**config.mk**
```make
export PLATFORM = ihp-sg13g2
export DESIGN_NAME = twiddle_fetch_sched
export DESIGN_NICKNAME = d
export VERILOG_FILES = /design/src/rtl/fft_ctrl_pkg.sv /design/src/rtl/twid_index_gen.sv /design/src/rtl/twiddle_fetch_sched.sv
export SDC_FILE = /design/constraint.sdc
export NUM_CORES = 1
export LEC_CHECK = 0
export BUFFER_PORTS_ARGS = -buffer_cell sg13g2_buf_2
export CAP_MARGIN = 25
export CORE_MARGIN = 22
export CORE_UTILIZATION = 48
export CTS_CLUSTER_SIZE = 4
export DETAILED_ROUTE_END_ITERATION = 12
export PLACE_DENSITY = 0.78
export SLEW_MARGIN = 0
export SYNTH_ARGS = -nofsm -noshare
export SYNTH_HDL_FRONTEND = slang
export SYNTH_SLANG_ARGS = --single-unit
```
**constraint.sdc**
```tcl
create_clock -name i_clk -period 1 [get_ports i_clk]
set_input_delay 0.15 -clock i_clk [delete_from_list [all_inputs] [get_ports i_clk]]
set_output_delay 0.15 -clock i_clk [all_outputs]
set_load 0.03 [all_outputs]
```
**src/rtl/fft_ctrl_pkg.sv**
```systemverilog
// Shared types and helpers for the FFT control slice: FSM encoding, default
// sizes and the radix-2 DIT twiddle index function.
package fft_ctrl_pkg;

  localparam int TWID_LOG2N_DEF  = 8;
  localparam int TWID_DATA_W_DEF = 32;

  typedef enum logic [2:0] {
    IDLE  = 3'd0,
    FETCH = 3'd1,
    LATCH = 3'd2,
    SEND  = 3'd3,
    DONE  = 3'd4
  } twid_state_e;

  // k = (b mod 2^(s-1)) << (LOG2N-s); stage 1 collapses to 0, last stage to b
  function automatic int twid_index(input int s, input int b, input int log2n);
    return (b & ((1 << (s - 1)) - 1)) << (log2n - s);
  endfunction

endpackage

```
**src/rtl/twid_index_gen.sv**
```systemverilog
// Combinational twiddle index calculator for a (stage, butterfly) pair.
module twid_index_gen
  import fft_ctrl_pkg::*;
#(
  parameter int LOG2N  = TWID_LOG2N_DEF,
  parameter int ADDR_W = LOG2N - 1,
  parameter int STG_W  = 4
) (
  input  logic [STG_W-1:0]  stage,
  input  logic [ADDR_W-1:0] bfly,
  output logic [ADDR_W-1:0] idx
);

  assign idx = ADDR_W'(twid_index(int'(stage), int'(bfly), LOG2N));

endmodule

```
**src/rtl/twiddle_fetch_sched.sv**
```systemverilog
// Walks all stages/butterflies of one FFT run, addresses the twiddle ROM and
// hands each angle to the rotator. Optional TWID_INV_EN adds IFFT negation.
module twiddle_fetch_sched
  import fft_ctrl_pkg::*;
#(
  parameter int LOG2N  = TWID_LOG2N_DEF,
  parameter int ADDR_W = LOG2N - 1,
  parameter int DATA_W = TWID_DATA_W_DEF,
  parameter int STG_W  = 4
) (
`ifdef TWID_INV_EN
  input  logic              i_inverse,
`endif
  input  logic              i_clk,
  input  logic              i_rst_n,
  input  logic              i_start,
  output logic              o_busy,
  output logic              o_done,
  output logic [ADDR_W-1:0] o_rom_addr,
  input  logic [DATA_W-1:0] i_rom_data,
  output logic [DATA_W-1:0] o_angle,
  output logic              o_angle_valid,
  input  logic              i_angle_ready,
  output logic [STG_W-1:0]  o_stage,
  output logic [ADDR_W-1:0] o_bfly
);

  localparam logic [2:0] ST_IDLE  = 3'(IDLE);
  localparam logic [2:0] ST_FETCH = 3'(FETCH);
  localparam logic [2:0] ST_LATCH = 3'(LATCH);
  localparam logic [2:0] ST_SEND  = 3'(SEND);
  localparam logic [2:0] ST_DONE  = 3'(DONE);

  localparam logic [ADDR_W-1:0] B_LAST = ADDR_W'((1 << (LOG2N - 1)) - 1);
  localparam logic [STG_W-1:0]  S_LAST = STG_W'(LOG2N);

  logic [2:0]        state_q;
  logic [STG_W-1:0]  stg_q;
  logic [ADDR_W-1:0] bfly_q;
  logic [ADDR_W-1:0] addr_q;
  logic [ADDR_W-1:0] idx;
  logic              hs;
`ifdef TWID_INV_EN
  logic              inv_q;
`endif

  twid_index_gen #(
    .LOG2N (LOG2N),
    .ADDR_W(ADDR_W),
    .STG_W (STG_W)
  ) u_idx (
    .stage(stg_q),
    .bfly (bfly_q),
    .idx  (idx)
  );

  assign hs     = o_angle_valid & i_angle_ready;
  assign o_busy = (state_q != ST_IDLE);
  assign o_done = (state_q == ST_DONE);
  // Address is live in FETCH and held afterwards so the ROM sees a stable input
  assign o_rom_addr = (state_q == ST_FETCH) ? idx : addr_q;

  always_ff @(posedge i_clk or negedge i_rst_n) begin
    if (!i_rst_n) begin
      state_q       <= ST_IDLE;
      stg_q         <= '0;
      bfly_q        <= '0;
      addr_q        <= '0;
      o_angle       <= '0;
      o_angle_valid <= 1'b0;
      o_stage       <= '0;
      o_bfly        <= '0;
`ifdef TWID_INV_EN
      inv_q         <= 1'b0;
`endif
    end else begin
      case (state_q)
        ST_IDLE: begin
          if (i_start) begin
            state_q <= ST_FETCH;
            stg_q   <= STG_W'(1);
            bfly_q  <= '0;
`ifdef TWID_INV_EN
            inv_q   <= i_inverse;
`endif
          end
        end
        ST_FETCH: begin
          addr_q  <= idx;
          state_q <= ST_LATCH;
        end
        ST_LATCH: begin
`ifdef TWID_INV_EN
          o_angle <= inv_q ? -i_rom_data : i_rom_data;
`else
          o_angle <= i_rom_data;
`endif
          o_stage       <= stg_q;
          o_bfly        <= bfly_q;
          o_angle_valid <= 1'b1;
          state_q       <= ST_SEND;
        end
        ST_SEND: begin
          if (hs) begin
            o_angle_valid <= 1'b0;
            if (bfly_q != B_LAST) begin
              bfly_q  <= bfly_q + ADDR_W'(1);
              state_q <= ST_FETCH;
            end else if (stg_q != S_LAST) begin
              stg_q   <= stg_q + STG_W'(1);
              bfly_q  <= '0;
              state_q <= ST_FETCH;
            end else begin
              state_q <= ST_DONE;
            end
          end
        end
        ST_DONE: state_q <= ST_IDLE;
        default: state_q <= ST_IDLE;
      endcase
    end
  end

endmodule

```
**ihp-sg13g2_excerpts/config.mk**
```make
# Excerpt of ihp-sg13g2/config.mk
# The design's config.mk overrides what is set with ?=.
export DONT_USE_CELLS += \
sg13g2_lgcp_1 \
sg13g2_sighold \
sg13g2_slgcp_1 \
sg13g2_dfrbp_2
export IO_PLACER_V ?= Metal2
export IO_PLACER_H ?= Metal3
export MIN_ROUTING_LAYER    ?= Metal2
export MAX_ROUTING_LAYER    ?= Metal5
```
**ihp-sg13g2_excerpts/tech.lef**
```lef
# Excerpt of ihp-sg13g2/lef/sg13g2_tech.lef
LAYER Metal1
  TYPE ROUTING ;
  DIRECTION HORIZONTAL ;
  PITCH 0.42 ;
  WIDTH 0.16 ;
END Metal1
LAYER Metal2
  TYPE ROUTING ;
  DIRECTION VERTICAL ;
  PITCH 0.48 ;
  WIDTH 0.20 ;
END Metal2
LAYER Metal3
  TYPE ROUTING ;
  DIRECTION HORIZONTAL ;
  PITCH 0.42 ;
  WIDTH 0.20 ;
END Metal3
LAYER Metal4
  TYPE ROUTING ;
  DIRECTION VERTICAL ;
  PITCH 0.48 ;
  WIDTH 0.20 ;
END Metal4
LAYER Metal5
  TYPE ROUTING ;
  DIRECTION HORIZONTAL ;
  PITCH 0.42 ;
  WIDTH 0.20 ;
END Metal5
# Excerpt of ihp-sg13g2/lef/sg13g2_stdcell.lef
SITE CoreSite
  CLASS CORE ;
  SIZE 0.48 BY 3.78 ;
END CoreSite
```
**ihp-sg13g2_excerpts/setRC.tcl**
```tcl
# Excerpt of ihp-sg13g2/setRC.tcl
# kohm/um and pF/um, for estimates until the routed wires are extracted.
set_layer_rc -layer Metal2 -resistance 2.53519E-03 -capacitance 1.69121E-04
set_layer_rc -layer Metal3 -resistance 1.54329E-03 -capacitance 1.82832E-04
set_layer_rc -layer Metal4 -resistance 6.31424E-04 -capacitance 1.66454E-04
set_layer_rc -layer Metal5 -resistance 6.84051E-04 -capacitance 8.57431E-05
set_wire_rc -signal -resistance 2.07259E-03 -capacitance 1.73072E-04
set_wire_rc -clock -resistance 2.48603E-03 -capacitance 1.44812E-04
```
**ihp-sg13g2_excerpts/cells.lib**
```liberty
/* Excerpt of the cell library that the flow read, with its values unchanged. Cells: for some kinds
   of gate, the type with the most total area after synthesis of the first run. It also covers part
   of the worst setup path after layout of the first run. Some of that path's arcs have their delay
   table, in full. Of an arc's conditions, only those that set its delay on the path are kept.
   Further tables are examples, with their first few index points only. Everything else is left out.
   */
/* ihp-sg13g2/lib/sg13g2_stdcell_typ_1p20V_25C.lib */
library (sg13g2_stdcell_typ_1p20V_25C) {
  delay_model : table_lookup;
  capacitive_load_unit (1,pf);
  leakage_power_unit : "1pW";
  time_unit : "1ns";
  voltage_unit : "1V";
  nom_temperature : 25;
  nom_voltage : 1.2;
  operating_conditions (sg13g2_stdcell_typ_1p20V_25C) {
    process : 1;
    temperature : 25;
    voltage : 1.2;
  }
  lu_table_template (TIMING_DELAY_7x7ds1) {
    variable_1 : input_net_transition;
    variable_2 : total_output_net_capacitance;
  }
  power_lut_template (passive_POWER_7x1ds1) {
    variable_1 : input_transition_time;
  }
  cell (sg13g2_a21o_2) {
    area : 14.5152;
    pin (X) {
      direction : "output";
      function : "((A1*A2)+B1)";
      timing () {
        related_pin : "B1";
        timing_sense : positive_unate;
        timing_type : combinational;
        when : "(A1 * !A2)";
        cell_rise (TIMING_DELAY_7x7ds1) {
          index_1 ("0.0186, 0.0966, 0.174, 0.3294, 0.6408, 1.263, 2.5074");
          index_2 ("0.001, 0.0468, 0.078, 0.1296, 0.216, 0.36, 0.6");
          values ( \
            "0.0559497, 0.12724, 0.17081, 0.242175, 0.36196, 0.560816, 0.892593", \
            "0.0929691, 0.166065, 0.209562, 0.281141, 0.400751, 0.600104, 0.931839", \
            "0.116477, 0.192599, 0.236003, 0.307683, 0.427082, 0.626309, 0.957979", \
            "0.149992, 0.231848, 0.275204, 0.346753, 0.466108, 0.665143, 0.996747", \
            "0.194783, 0.289152, 0.332659, 0.402665, 0.522355, 0.72104, 1.05255", \
            "0.253014, 0.365763, 0.410453, 0.481273, 0.60012, 0.798802, 1.12994", \
            "0.320833, 0.45917, 0.509828, 0.582856, 0.70126, 0.899813, 1.23009" \
          );
        }
      }
    }
    pin (A1) {
      direction : "input";
      capacitance : 0.00289873;
    }
    pin (A2) {
      direction : "input";
      capacitance : 0.00289238;
    }
    pin (B1) {
      direction : "input";
      capacitance : 0.00274853;
    }
  }
  cell (sg13g2_buf_8) {
    area : 23.5872;
    pin (X) {
      direction : "output";
      function : "A";
      timing () {
        related_pin : "A";
        timing_sense : positive_unate;
        timing_type : combinational;
        cell_rise (TIMING_DELAY_7x7ds1) {
          index_1 ("0.0186, 0.0966, 0.174, 0.3294, 0.6408, 1.263, 2.5074");
          index_2 ("0.001, 0.1872, 0.312, 0.5184, 0.864, 1.44, 2.4");
          values ( \
            "0.0558704, 0.128711, 0.172578, 0.244419, 0.365035, 0.565099, 0.898737", \
            "0.0936785, 0.167695, 0.211413, 0.283443, 0.403843, 0.604508, 0.938082", \
            "0.118276, 0.194256, 0.23788, 0.309986, 0.430223, 0.630608, 0.964049", \
            "0.153844, 0.234287, 0.277558, 0.348997, 0.468887, 0.668695, 1.00243", \
            "0.202884, 0.292883, 0.335451, 0.406911, 0.526009, 0.725633, 1.05896", \
            "0.269509, 0.377137, 0.419155, 0.489546, 0.608051, 0.806617, 1.13888", \
            "0.359444, 0.487487, 0.536873, 0.606497, 0.725066, 0.923544, 1.25452" \
          );
        }
      }
    }
    pin (A) {
      direction : "input";
      capacitance : 0.00856578;
    }
  }
  cell (sg13g2_dfrbpq_1) {
    area : 48.9888;
    cell_leakage_power : 510.516;
    pin (Q) {
      direction : "output";
      function : "IQ";
    }
    pin (CLK) {
      direction : "input";
      capacitance : 0.00276968;
      internal_power () {
        rise_power (passive_POWER_7x1ds1) {
          index_1 ("0.0186, 0.0966");
          values ( \
            "0.0110468, 0.0106605" \
          );
        }
      }
    }
    pin (D) {
      direction : "input";
      capacitance : 0.00141962;
    }
    pin (RESET_B) {
      direction : "input";
      capacitance : 0.00508666;
    }
    ff (IQ,IQN) {
      clear : "RESET_B'";
      clocked_on : "CLK";
      next_state : "D";
    }
  }
  cell (sg13g2_dfrbpq_2) {
    area : 50.8032;
    pin (Q) {
      direction : "output";
      function : "IQ";
      timing () {
        related_pin : "CLK";
        timing_sense : non_unate;
        timing_type : rising_edge;
        cell_rise (TIMING_DELAY_7x7ds1) {
          index_1 ("0.0186, 0.0966, 0.174, 0.3294, 0.6408, 1.263, 2.5074");
          index_2 ("0.001, 0.0468, 0.078, 0.1296, 0.216, 0.36, 0.6");
          values ( \
            "0.167479, 0.239245, 0.282804, 0.354412, 0.474129, 0.673521, 1.006", \
            "0.205028, 0.276785, 0.320311, 0.392013, 0.511729, 0.711206, 1.04357", \
            "0.230715, 0.302456, 0.345941, 0.417511, 0.537241, 0.736556, 1.0695", \
            "0.269105, 0.340814, 0.384362, 0.455974, 0.575667, 0.774967, 1.10725", \
            "0.3243, 0.396061, 0.439583, 0.511148, 0.630938, 0.830225, 1.16242", \
            "0.400433, 0.47233, 0.515871, 0.587529, 0.707205, 0.906748, 1.23883", \
            "0.502744, 0.575123, 0.618683, 0.690349, 0.810033, 1.00941, 1.34157" \
          );
        }
      }
    }
    pin (CLK) {
      direction : "input";
      capacitance : 0.00277906;
    }
    pin (D) {
      direction : "input";
      capacitance : 0.00142328;
    }
    pin (RESET_B) {
      direction : "input";
      capacitance : 0.00513072;
    }
    ff (IQ,IQN) {
      clear : "RESET_B'";
      clocked_on : "CLK";
      next_state : "D";
    }
  }
  cell (sg13g2_mux2_1) {
    area : 18.144;
    cell_leakage_power : 246.339;
    pin (X) {
      direction : "output";
      function : "(!S*A0)+(S*A1)";
    }
    pin (A0) {
      direction : "input";
      capacitance : 0.00278055;
    }
    pin (A1) {
      direction : "input";
      capacitance : 0.00288461;
    }
    pin (S) {
      direction : "input";
      capacitance : 0.00505031;
    }
  }
  cell (sg13g2_o21ai_1) {
    area : 9.072;
    cell_leakage_power : 126.64;
    pin (Y) {
      direction : "output";
      function : "!((A1+A2)*B1)";
    }
    pin (A1) {
      direction : "input";
      capacitance : 0.00337155;
    }
    pin (A2) {
      direction : "input";
      capacitance : 0.0033406;
    }
    pin (B1) {
      direction : "input";
      capacitance : 0.00320963;
    }
  }
}
```
The excerpt's cells in the synthesized netlist of the first run
Cells by type
  dfrbpq_1: number 65, total area 3184.3 µm²
  mux2_1: number 45, total area 816.5 µm²
  o21ai_1: number 16, total area 145.2 µm²
  buf_8: number 4, total area 94.3 µm²
  other types (25): number 137, total area 1307.8 µm²
  total: number 267, total area 5548.0 µm²

Slew, load and delay along the final worst setup path of the first run
With extracted wires. A load is pins plus wire; the timer also models wire resistance, so a delay can differ from the table's value at that load.
Start of the path
  kind: register to output
  clock arrival at the launching flip-flop: 0.3273 ns
Arc by arc
  dfrbpq_2: arc CLK to Q, edge in and out rise to rise, input wire delay 0.0000 ns, slew at the input 0.0326 ns, fanout 3, output load 0.0172 pF, cell delay 0.1995 ns, output arrival 0.5268 ns
  nor2b_2: arc B_N to Y, edge in and out rise to rise, input wire delay 0.0002 ns, slew at the input 0.0476 ns, fanout 6, output load 0.0253 pF, cell delay 0.1646 ns, output arrival 0.6915 ns
  buf_1: arc A to X, edge in and out rise to rise, input wire delay 0.0001 ns, slew at the input 0.1203 ns, fanout 1, output load 0.0083 pF, cell delay 0.1109 ns, output arrival 0.8025 ns
  a22oi_1: arc B1 to Y, edge in and out rise to fall, input wire delay 0.0001 ns, slew at the input 0.0452 ns, fanout 1, output load 0.0045 pF, cell delay 0.0632 ns, output arrival 0.8659 ns
  or2_1: arc B to X, edge in and out fall to fall, input wire delay 0.0000 ns, slew at the input 0.0586 ns, fanout 1, output load 0.0050 pF, cell delay 0.1140 ns, output arrival 0.9799 ns
  a221oi_1: arc A1 to Y, edge in and out fall to rise, input wire delay 0.0001 ns, slew at the input 0.0333 ns, fanout 1, output load 0.0087 pF, cell delay 0.1812 ns, output arrival 1.1612 ns
  a21o_2: arc B1 to X, edge in and out rise to rise, input wire delay 0.0001 ns, slew at the input 0.1716 ns, fanout 2, output load 0.0160 pF, cell delay 0.1405 ns, output arrival 1.3019 ns
  buf_8: arc A to X, edge in and out rise to rise, input wire delay 0.0003 ns, slew at the input 0.0492 ns, fanout 1, output load 0.0356 pF, cell delay 0.0840 ns, output arrival 1.3862 ns
End of the path
  arrival: 1.3870 ns
  required time: 0.8500 ns
  path slack: -0.5370 ns

==> summary.md, run 1 <==
| Metric | Value |
|---|---|
| Final setup margin | -537 ps |
| Pleak | 254 nW |
| Initial antenna violation count | 0 |
| Wl on Metal2 | 7.70 mm |
| Critical Path Sink | o_rom_addr[5] |
| Worst setup EP type | output port |
| Net count, final | 544 |
| Root buf cell | buf_4 |
| Core Box Area | 11300 µm² |
| Final hold vios | 0 |
| Setup_tns | -7680 ps |
| #FFs+latches synth | 65 |
| Placed cell count | 436 |
| Vias in the first global route | 2999 |
| Syn nets | 303 |
| Psw | 0.00293 W |
| F_max | 651 MHz |
| Fillers | 457 |
| CP Data Required Time | 850 ps |
| RSZ-0062 raised after global routing | true |
| Port bufs | 88 |
| Seq/Total Area, Yosys | 0.574 |
| Comb pwr share | 0.334 |
| GRT overflow | 0 |
| Power Density | 1240 nW/µm² |
| ANT nets after route | 0 |
| Area leader, netlist | dfrbpq_1 |
| Tcrit/Tclk final | 1.54 |
| Arr. time, crit path | 1390 ps |
| CTS Buffer Depth | 2 |
| Die ar. | 23000 µm² |
| Worst min-delay path category | input pin to register |
| WL/cell | 26.7 µm |
| Via Count | 2984 |
| Starting Density | 0.490 |
| Setup WS pre-CTS | -175 ps |
| Layout-stage area growth over the synthesis result | 56.1% |
| CTS tree | built |
| Die W | 152 µm |
| Reg2reg path depth | 14 |
| Metal3 wire len | 5.46 mm |
| Final std cells w/o fill | 521 |
| R2r startpoint | stg_q[2] |
| DRC viols | 0 |
| Period minus WS final | 1540 ps |
| Critical path type | register to output port |
| DRT Pass-1 Iters | 4 |
| Cells on Worst Hold Path | 2 |
| Final WL | 13.9 mm |
| Slew margin rel. | 0.913 |
| Later-pin clock latency in the skew report | 330 ps |
| Failing checks | fanout limit, setup timing |
| Mapped Avg Cell Area | 20.8 µm² |
| Yosys top cell area share | 0.574 |
| Int Pwr | 0.00781 W |
| Number of well taps | 0 |
| Register share of total power | 0.476 |
| Register Area | 3210 µm² |
| Worst Skew | 6.92 ps |
| Number of I/O pins | 89 |
| Worst setup path startpoint | stg_q[2] |
| Synth warn | 1 |
| Outcome | finished, violations left |
| Reg2Reg Setup Slack | -360 ps |
| Hold path startpoint | i_rom_data[24] |
| Antenna diode count | 0 |
| R2R Path End | addr_q[0] |
| Sw Share | 0.273 |
| Crit path launch type | register |
| Pin count of the biggest net entering global routing | 17 |
| Main area contributors after synthesis | dfrbpq_1, mux2_1, o21ai_1 |
| Area of the multi-input gates | 2170 µm² |
| Pins over their fanout limit | 1 |
| Gpl congestion | 0.542 |
| Die H | 152 µm |
| Synth Instances | 267 |
| Max FO, Critical Path | 6 |
| Netlist Area Pre-Place | 5550 µm² |
| Metal4 wire len | 725 µm |
| Drt initial violations | 286 |
| HPWL Detailed | 9.87 mm |
| Global-route wire length before repair | 20.5 mm |
| VDD IR-drop max | 11900 µV |
| Clock network power share | 0.190 |
| Setup violations, final | 68 |
| Maxcap violations | 0 |
| Row cnt | 28 |
| Final core occ | 0.765 |
| Library cells used by synthesis | 29 |
| CTS Sinks | 65 |
| Overall routing resource usage | 0.0790 |
| CTS clk-pin slew, worst paths | 30 ps |
| Share of layout cells above drive strength 1 | 0.376 |
| Vias per Instance | 5.73 |
| CTS Buf Count | 17 |
| Htree depth | 4 |
| Count of pins over their slew limit | 0 |
| Slew @ Worst Pin | 218 ps |
## synthesized netlist by cell type
master     n
dfrbpq_1  65
mux2_1    45
o21ai_1   16
nor2_1    15
nand2_1   14
inv_1     12
a22oi_1   11
a21oi_1    9
a21o_1     8
nand4_1    8
and2_1     7
buf_2      6
nand3_1    6
nor3_1     5
or2_1      5
a221oi_1   4
buf_1      4
buf_8      4
nor2b_1    4
buf_4      3
nand2b_1   3
nor4_1     3
and4_1     2
mux2_2     2
nand3b_1   2
and3_1     1
and4_2     1
nor2b_2    1
nor3_2     1
## logic make-up (layout without fill, tap and decap cells)
group                  after synthesis  in the layout  synth area share
AND/OR/NAND/NOR                     78             78             0.129
flip-flops                          65             65             0.574
AO/OA/AOI/OAI                       48             48            0.0912
multiplexers                        47             47             0.154
buffers and inverters               29            283            0.0517
## worst max-delay path: stages (launching register included)
cell,delay (ps)
dfrbpq_2,200
nor2b_2,160
buf_1,110
a22oi_1,60
or2_1,110
a221oi_1,180
a21o_2,140
buf_8,80
## per-stage QoR
| stage | hold WS (ps) | area, µm² | power [W] |
|---|---|---|---|
| final | 14.2 | 8660 | 0.0107 |
| after global routing | 3.22 | 8660 | 0.0112 |
| after CTS | 2.29 | 8160 | 0.0106 |
| after detailed placement | 308 | 7090 | 0.00828 |
| after global placement | 288 | 7090 | 0.00819 |
| after floorplan | 247 | 5660 | 0.00701 |
## repair_timing
action / CTS / global route
hold buffers: 6 / 14
endpoints found under the setup margin: 30 / 70
setup buffers: 25 / 13
pin swaps: 25 / 19
endpoints found under the hold margin: 6 / 14
resized for setup: 49 / 30
## final cells by class
cell class / instances / area share
Timing Repair Buffer: 239 / 0.316
Sequential cell: 65 / 0.370
Inverter: 12 / 0.00817
Multi-Input combinational cell: 173 / 0.251
Clock inverter: 15 / 0.00942
Clock buffer: 17 / 0.0452
## power groups by stage
stage / clock, W / sequential [W] / combinational (W)
after global routing: 0.00217 / 0.00519 / 0.00382
after CTS: 0.00207 / 0.00512 / 0.00342
after detailed placement: 0 / 0.00514 / 0.00314
after floorplan: 0 / 0.00578 / 0.00124
final: 0.00204 / 0.00511 / 0.00359
after global placement: 0 / 0.00509 / 0.00310
## registers in the layout, summed over array words and instances, names as in the netlist
| signal | flops |
|---|---|
| o_angle_valid | 1 |
| o_angle | 32 |
| state_q | 3 |
| addr_q | 7 |
| bfly_q | 7 |
| o_stage | 4 |
| o_bfly | 7 |
| stg_q | 4 |
## cells in the final DEF (no fill, tap or decap), types with 8 or more instances in the layout
master and n:
a22oi_1 11, mux2_1 43, nand2_1 10, buf_2 102
o21ai_1 16, buf_8 39, buf_1 83, nand4_1 8
inv_1 24, nor2_1 11, dlygate4sd3_1 20, dfrbpq_2 12
dfrbpq_1 53
## worst min path at each step
stage | endpoint | slack [ps]
after floorplan | addr_q[0] | 250
after global placement | addr_q[6] | 290
after detailed placement | addr_q[0] | 310
after CTS | o_angle[19] | 2
after global routing | o_angle[17] | 3
final | o_angle[24] | 10
## metal layers
metal	share of wire	vias to the layer above	global-route usage
Metal5	0.00029	-	0
Metal3	0.39	123	0.114
Metal2	0.55	1361	0.214
Metal4	0.052	2	0.00119
Metal1	-	1498	-
Power figures use the tool's default switching activity.
==> run 2: changes to the inputs <==
--- a/config.mk
+++ b/config.mk
@@ -11,7 +11,7 @@
 export CORE_UTILIZATION = 48
 export CTS_CLUSTER_SIZE = 4
 export DETAILED_ROUTE_END_ITERATION = 12
-export PLACE_DENSITY = 0.78
+export PLACE_DENSITY = 0.8
 export SLEW_MARGIN = 0
 export SYNTH_ARGS = -nofsm -noshare
 export SYNTH_HDL_FRONTEND = slang
==> run 2 against run 1 <==
The run still ends with fanout limit, setup timing unresolved. Critical endpoint is now o_rom_addr[6]. Hold slack better by 3.5 ps. Clock power barely moved. Cell count grew 1.5%. First-iteration DRC count is 9.1% lower.
==> summary.md, run 2 (synthesis gave the netlist of run 1 again) <==
| Metric | Value |
|---|---|
| Outcome | finished, violations left |
| Failing checks | fanout limit, setup timing |
| Net count, final | 552 |
| Cell breakdown of the critical path | nor2b_2 > buf_1 > inv_2 > nor4_2 > a221oi_1 > o21ai_1 > buf_2 |
| Worst min-delay path category | input pin to register |
| GRT overflow | 0 |
| F_max | 659 MHz |
| Period minus WS final | 1520 ps |
| Leading cell type in the layout, fill and taps excluded | buf_2 |
| Via Count | 2955 |
| Setup violations, final | 69 |
| Final std cells w/o fill | 529 |
| ANT nets after route | 0 |
| CTS clk-pin slew, worst paths | 30 ps |
| Setup WS pre-CTS | -208 ps |
| Gpl congestion | 0.538 |
| Slew margin rel. | 0.926 |
| Initial antenna violation count | 0 |
| Die W | 152 µm |
| Top reg by flops | o_angle |
| Arr. time, crit path | 1370 ps |
| Placed cell count | 440 |
| CTS Sinks | 65 |
| Final Cell Area | 8620 µm² |
| Final hold vios | 0 |
| Pin count of the biggest net entering global routing | 17 |
| Drt initial violations | 260 |
| Tcrit/Tclk final | 1.52 |
| Vias per Instance | 5.59 |
| Port bufs | 88 |
| Layout-stage area growth over the synthesis result | 55.4% |
| Antenna diode count | 0 |
| Share of layout cells above drive strength 1 | 0.355 |
| Most frequent cells in the layout | buf_2, buf_1, dfrbpq_1, mux2_1, buf_8 |
| VDD IR-drop max | 12600 µV |
| Pins over their fanout limit | 1 |
| Number of well taps | 0 |
| Max FO, Critical Path | 7 |
| Htree depth | 4 |
| CTS Buffer Depth | 2 |
| Vias in the first global route | 2962 |
| Worst setup EP type | output port |
| Final WL | 13.5 mm |
| Slew @ Worst Pin | 186 ps |
| CP Data Required Time | 850 ps |
| Maxcap violations | 0 |
| Largest register FFs | 32 |
| CTS tree | built |
| Global-route wire length before repair | 20.0 mm |
| Buf/Inv on CP | 3 |
| Root buf cell | buf_4 |
| HPWL Detailed | 9.67 mm |
| Die H | 152 µm |
| Die ar. | 23000 µm² |
| Crit path launch type | register |
| Power Density | 1250 nW/µm² |
| Fillers | 460 |
| Overall routing resource usage | 0.0772 |
| Starting Density | 0.490 |
| Worst Skew | 4.37 ps |
| Final setup margin | -518 ps |
| Later-pin clock latency in the skew report | 330 ps |
| Pleak | 254 nW |
| CP max-delay cell | dfrbpq_2 |
| RSZ-0062 raised after global routing | true |
| Placed cell area | 7080 µm² |
| DRC viols | 0 |
| Count of pins over their slew limit | 0 |
| DRT Pass-1 Iters | 4 |
| Critical path type | register to output port |
| Row cnt | 28 |
| Max incr delay on CP | 200 ps |
| Core Box Area | 11300 µm² |
| CP top delay family | simple AND/OR/NAND/NOR gates |
| WL/cell | 25.4 µm |
| CTS Buf Count | 17 |
| Final core occ | 0.761 |
| Number of I/O pins | 89 |
## run 2: cell count changes in the layout (fill, tap and decap cells not counted), sizes merged
cell,before,now
buf,236,242
dlygate4sd3,20,22
## run 2: path summary, 6_finish.rpt
kind                                 from             to  slack, ps  depth (start not counted)
setup reg to reg                 stg_q[2]      addr_q[6]       -470                         13
hold / removal             i_rom_data[20]    o_angle[20]         20                          2
min in group asynchronous         i_rst_n      addr_q[4]         70                          1
hold reg to reg                o_angle[5]     o_angle[5]        320                          1
setup / recovery                 stg_q[2]  o_rom_addr[6]       -520                          7
max in group asynchronous         i_rst_n     o_angle[2]        600                          3
## run 2: metrics by stage
step / total power [W] / setup TNS [ps] / hold slack, ps
2_1_floorplan: 0.00701 / -769 / 247
3_3_place_gp: 0.00818 / -1710 / 288
3_5_place_dp: 0.00827 / -2830 / 295
4_1_cts: 0.0106 / -4690 / 0.562
5_1_grt: 0.0113 / -9060 / 4.04
6_report: 0.0108 / -6230 / 17.7
## run 2: where the power goes
| group | internal [W] | switching (W) | total, W |
|---|---|---|---|
| sequential | 0.00479 | 0.000319 | 0.00511 |
| clock | 0.00125 | 0.000797 | 0.00205 |
| combinational | 0.00181 | 0.00184 | 0.00365 |
## run 2: metal layers
layer	wire length, µm	track usage	up-vias
Metal1	-	-	1524
Metal2	7420	0.208	1336
Metal3	5380	0.113	93
Metal4	629	0	2
Metal5	34	0	-
## run 2: layout make-up
class / instances / area [µm²] / area share
inverters: 12 / 70.8 / 0.00821
flip-flops and latches: 65 / 3200 / 0.371
multi-input cells: 173 / 2160 / 0.251
clock buffers: 17 / 392 / 0.0454
clock inverters: 15 / 81.6 / 0.00947
repair buffers: 247 / 2710 / 0.315
## run 2: what timing repair did
item,in CTS,in global routing
setup endpoints to repair,54,58
hold endpoints to repair,6,16
setup buffers,21,19
resized for setup,43,26
cloned,0,0
pin swaps,18,28
hold buffers,6,16
==> run 3: changes to the inputs <==
--- a/config.mk
+++ b/config.mk
@@ -11,6 +11,7 @@
 export CORE_UTILIZATION = 48
 export CTS_CLUSTER_SIZE = 4
 export DETAILED_ROUTE_END_ITERATION = 12
+export GPL_TIMING_DRIVEN = 0
 export PLACE_DENSITY = 0.8
 export SLEW_MARGIN = 0
 export SYNTH_ARGS = -nofsm -noshare
==> run 3 against run 2 <==
The flow still finishes with violations (fanout limit, setup timing). Largest cell class unchanged. Utilization grew 0.98 points. Count of clock-buffer cells in the layout is the same. Routed wire length grew 14%. Total power grew 0.80%. Fmax shrank 5.6%. Combinational power grew 2%. Worst setup slack lost 90 ps. Hold slack lost 9.3 ps. Global-route usage is essentially flat. Largest power group unchanged. Via count grew 3.2%. Flip-flop and latch count is the same. Sequential share of layout area shrank 0.47 points.
==> summary.md, run 3 (synthesis gave the netlist of run 1 again) <==
| Metric | Value |
|---|---|
| Outcome | finished, violations left |
| Failing checks | fanout limit, setup timing |
| Pleak | 268 nW |
| Setup violations, final | 63 |
| Critical path type | register to output port |
| Initial antenna violation count | 0 |
| Metal3 wire len | 5.84 mm |
| Worst setup EP type | output port |
| Sw Share | 0.278 |
| Final setup margin | -608 ps |
| DRC viols | 0 |
| CTS clk-pin slew, worst paths | 30 ps |
| Die ar. | 23000 µm² |
| Number of well taps | 0 |
| Drt initial violations | 309 |
| Number of I/O pins | 89 |
| Share of layout cells above drive strength 1 | 0.401 |
| Clock network power share | 0.188 |
| Htree depth | 4 |
| CP Data Required Time | 850 ps |
| Metal4 wire len | 1.28 mm |
| Leading cell type in the layout, fill and taps excluded | buf_2 |
| Placed cell area | 6650 µm² |
| Vias per Instance | 6.11 |
| WL/cell | 30.7 µm |
| Count of pins over their slew limit | 0 |
| Starting Density | 0.490 |
| Worst Skew | 6.25 ps |
| Antenna diode count | 0 |
| Arr. time, crit path | 1460 ps |
| Port bufs | 88 |
| Die W | 152 µm |
| Root buf cell | buf_4 |
| Maxcap violations | 0 |
| Overall routing resource usage | 0.0769 |
| Final WL | 15.3 mm |
| CTS Sinks | 65 |
| DRT Pass-1 Iters | 4 |
| Slew @ Worst Pin | 236 ps |
| CTS tree | built |
| Die H | 152 µm |
| Row cnt | 28 |
| Worst min-delay path category | input pin to register |
| CTS Buf Count | 17 |
| Later-pin clock latency in the skew report | 330 ps |
| CTS Buffer Depth | 2 |
| Power Density | 1250 nW/µm² |
| ANT nets after route | 0 |
| HPWL Detailed | 8.90 mm |
| Comb pwr share | 0.340 |
| Crit path launch type | register |
| Vias in the first global route | 2834 |
| R2r startpoint | stg_q[2] |
| Via Count | 3051 |
| GRT overflow | 0 |
| Largest register FFs | 32 |
| Psw | 0.00302 W |
| F_max | 622 MHz |
| Net count, final | 522 |
| Most frequent cells in the layout | buf_2, buf_1, dfrbpq_1, mux2_1, buf_8 |
| Final Cell Area | 8730 µm² |
| Wl on Metal2 | 8.09 mm |
| Tcrit/Tclk final | 1.61 |
| Slew margin rel. | 0.906 |
| Pin count of the biggest net entering global routing | 17 |
| Global-route wire length before repair | 19.8 mm |
| Worst setup path startpoint | stg_q[2] |
| RSZ-0062 raised after global routing | true |
| Hold path startpoint | i_rom_data[13] |
| Gpl congestion | 0.538 |
| Final core occ | 0.771 |
| Period minus WS final | 1610 ps |
| Max FO, Critical Path | 6 |
| Top reg by flops | o_angle |
| VDD IR-drop max | 26700 µV |
| Int Pwr | 0.00787 W |
| Pins over their fanout limit | 1 |
| Register share of total power | 0.472 |
| Layout-stage area growth over the synthesis result | 57.4% |
| Core Box Area | 11300 µm² |
| Final hold vios | 0 |
[run 3: cell count changes in the layout (fill, tap and decap cells not counted), sizes merged]
cell         delta
dlygate4sd3     +1
buf            -31
[run 3: stage by stage]
stage	cells	TNS [ps]	total power, W	setup WS [ps]	hold WS [ps]
CTS	456	-6380	0.0106	-530	0.515
finish	499	-8530	0.0109	-608	8.38
global route	499	-10960	0.0113	-689	-2.42
detailed placement	382	-24180	0.00814	-511	294
global placement	355	-17170	0.00800	-316	289
floorplan	267	-769	0.00701	-181	247
[run 3: path summary, 6_finish.rpt]
kind	endpoint	slack [ps]	cells after the start
worst min-delay path	o_angle[13]	8	2
worst max-delay path	o_rom_addr[2]	-610	9
max in group asynchronous	o_angle[13]	130	5
worst min register to register	addr_q[6]	310	2
min in group asynchronous	o_bfly[1]	300	3
worst max register to register	bfly_q[5]	-310	9
[run 3: critical path, stage by stage (launching register included)]
cell	delay [ps]
dfrbpq_2	200
buf_8	80
nor2b_2	120
buf_8	100
and2_2	110
buf_1	80
nand3_1	120
o21ai_1	80
mux2_2	150
buf_8	80
[run 3: per-layer routing]
| layer | part of all wire | GRT usage | up-vias |
|---|---|---|---|
| Metal1 | - | - | 1463 |
| Metal4 | 0.084 | 0.00198 | 17 |
| Metal3 | 0.38 | 0.116 | 178 |
| Metal2 | 0.53 | 0.200 | 1393 |
| Metal5 | 0.0078 | 0 | - |
[run 3: power by group through the flow]
stage               Sequential (W)  Clock (W)  Combinational (W)
floorplan                  0.00578          0            0.00124
global placement           0.00509          0            0.00290
detailed placement         0.00513          0            0.00300
CTS                        0.00511    0.00205            0.00342
global route               0.00521    0.00218            0.00391
finish                     0.00514    0.00204            0.00371
[run 3: layout make-up]
class / count / area (µm²)
Clock inverter: 15 / 81.6
Fill cell: 393 / 2590
Inverter: 12 / 74.4
Multi-Input combinational cell: 173 / 2180
Timing Repair Buffer: 204 / 2460
Sequential cell: 65 / 3200
Clock buffer: 17 / 392
Buffer: 13 / 337
[run 3: timing repair]
action                                 CTS  global route
resized for setup                       98            35
setup buffers                           45            24
gates cloned                             0             0
hold buffers                             1            22
pin swaps                               28            25
endpoints found under the hold margin    1            22
setup endpoints to repair               73            63
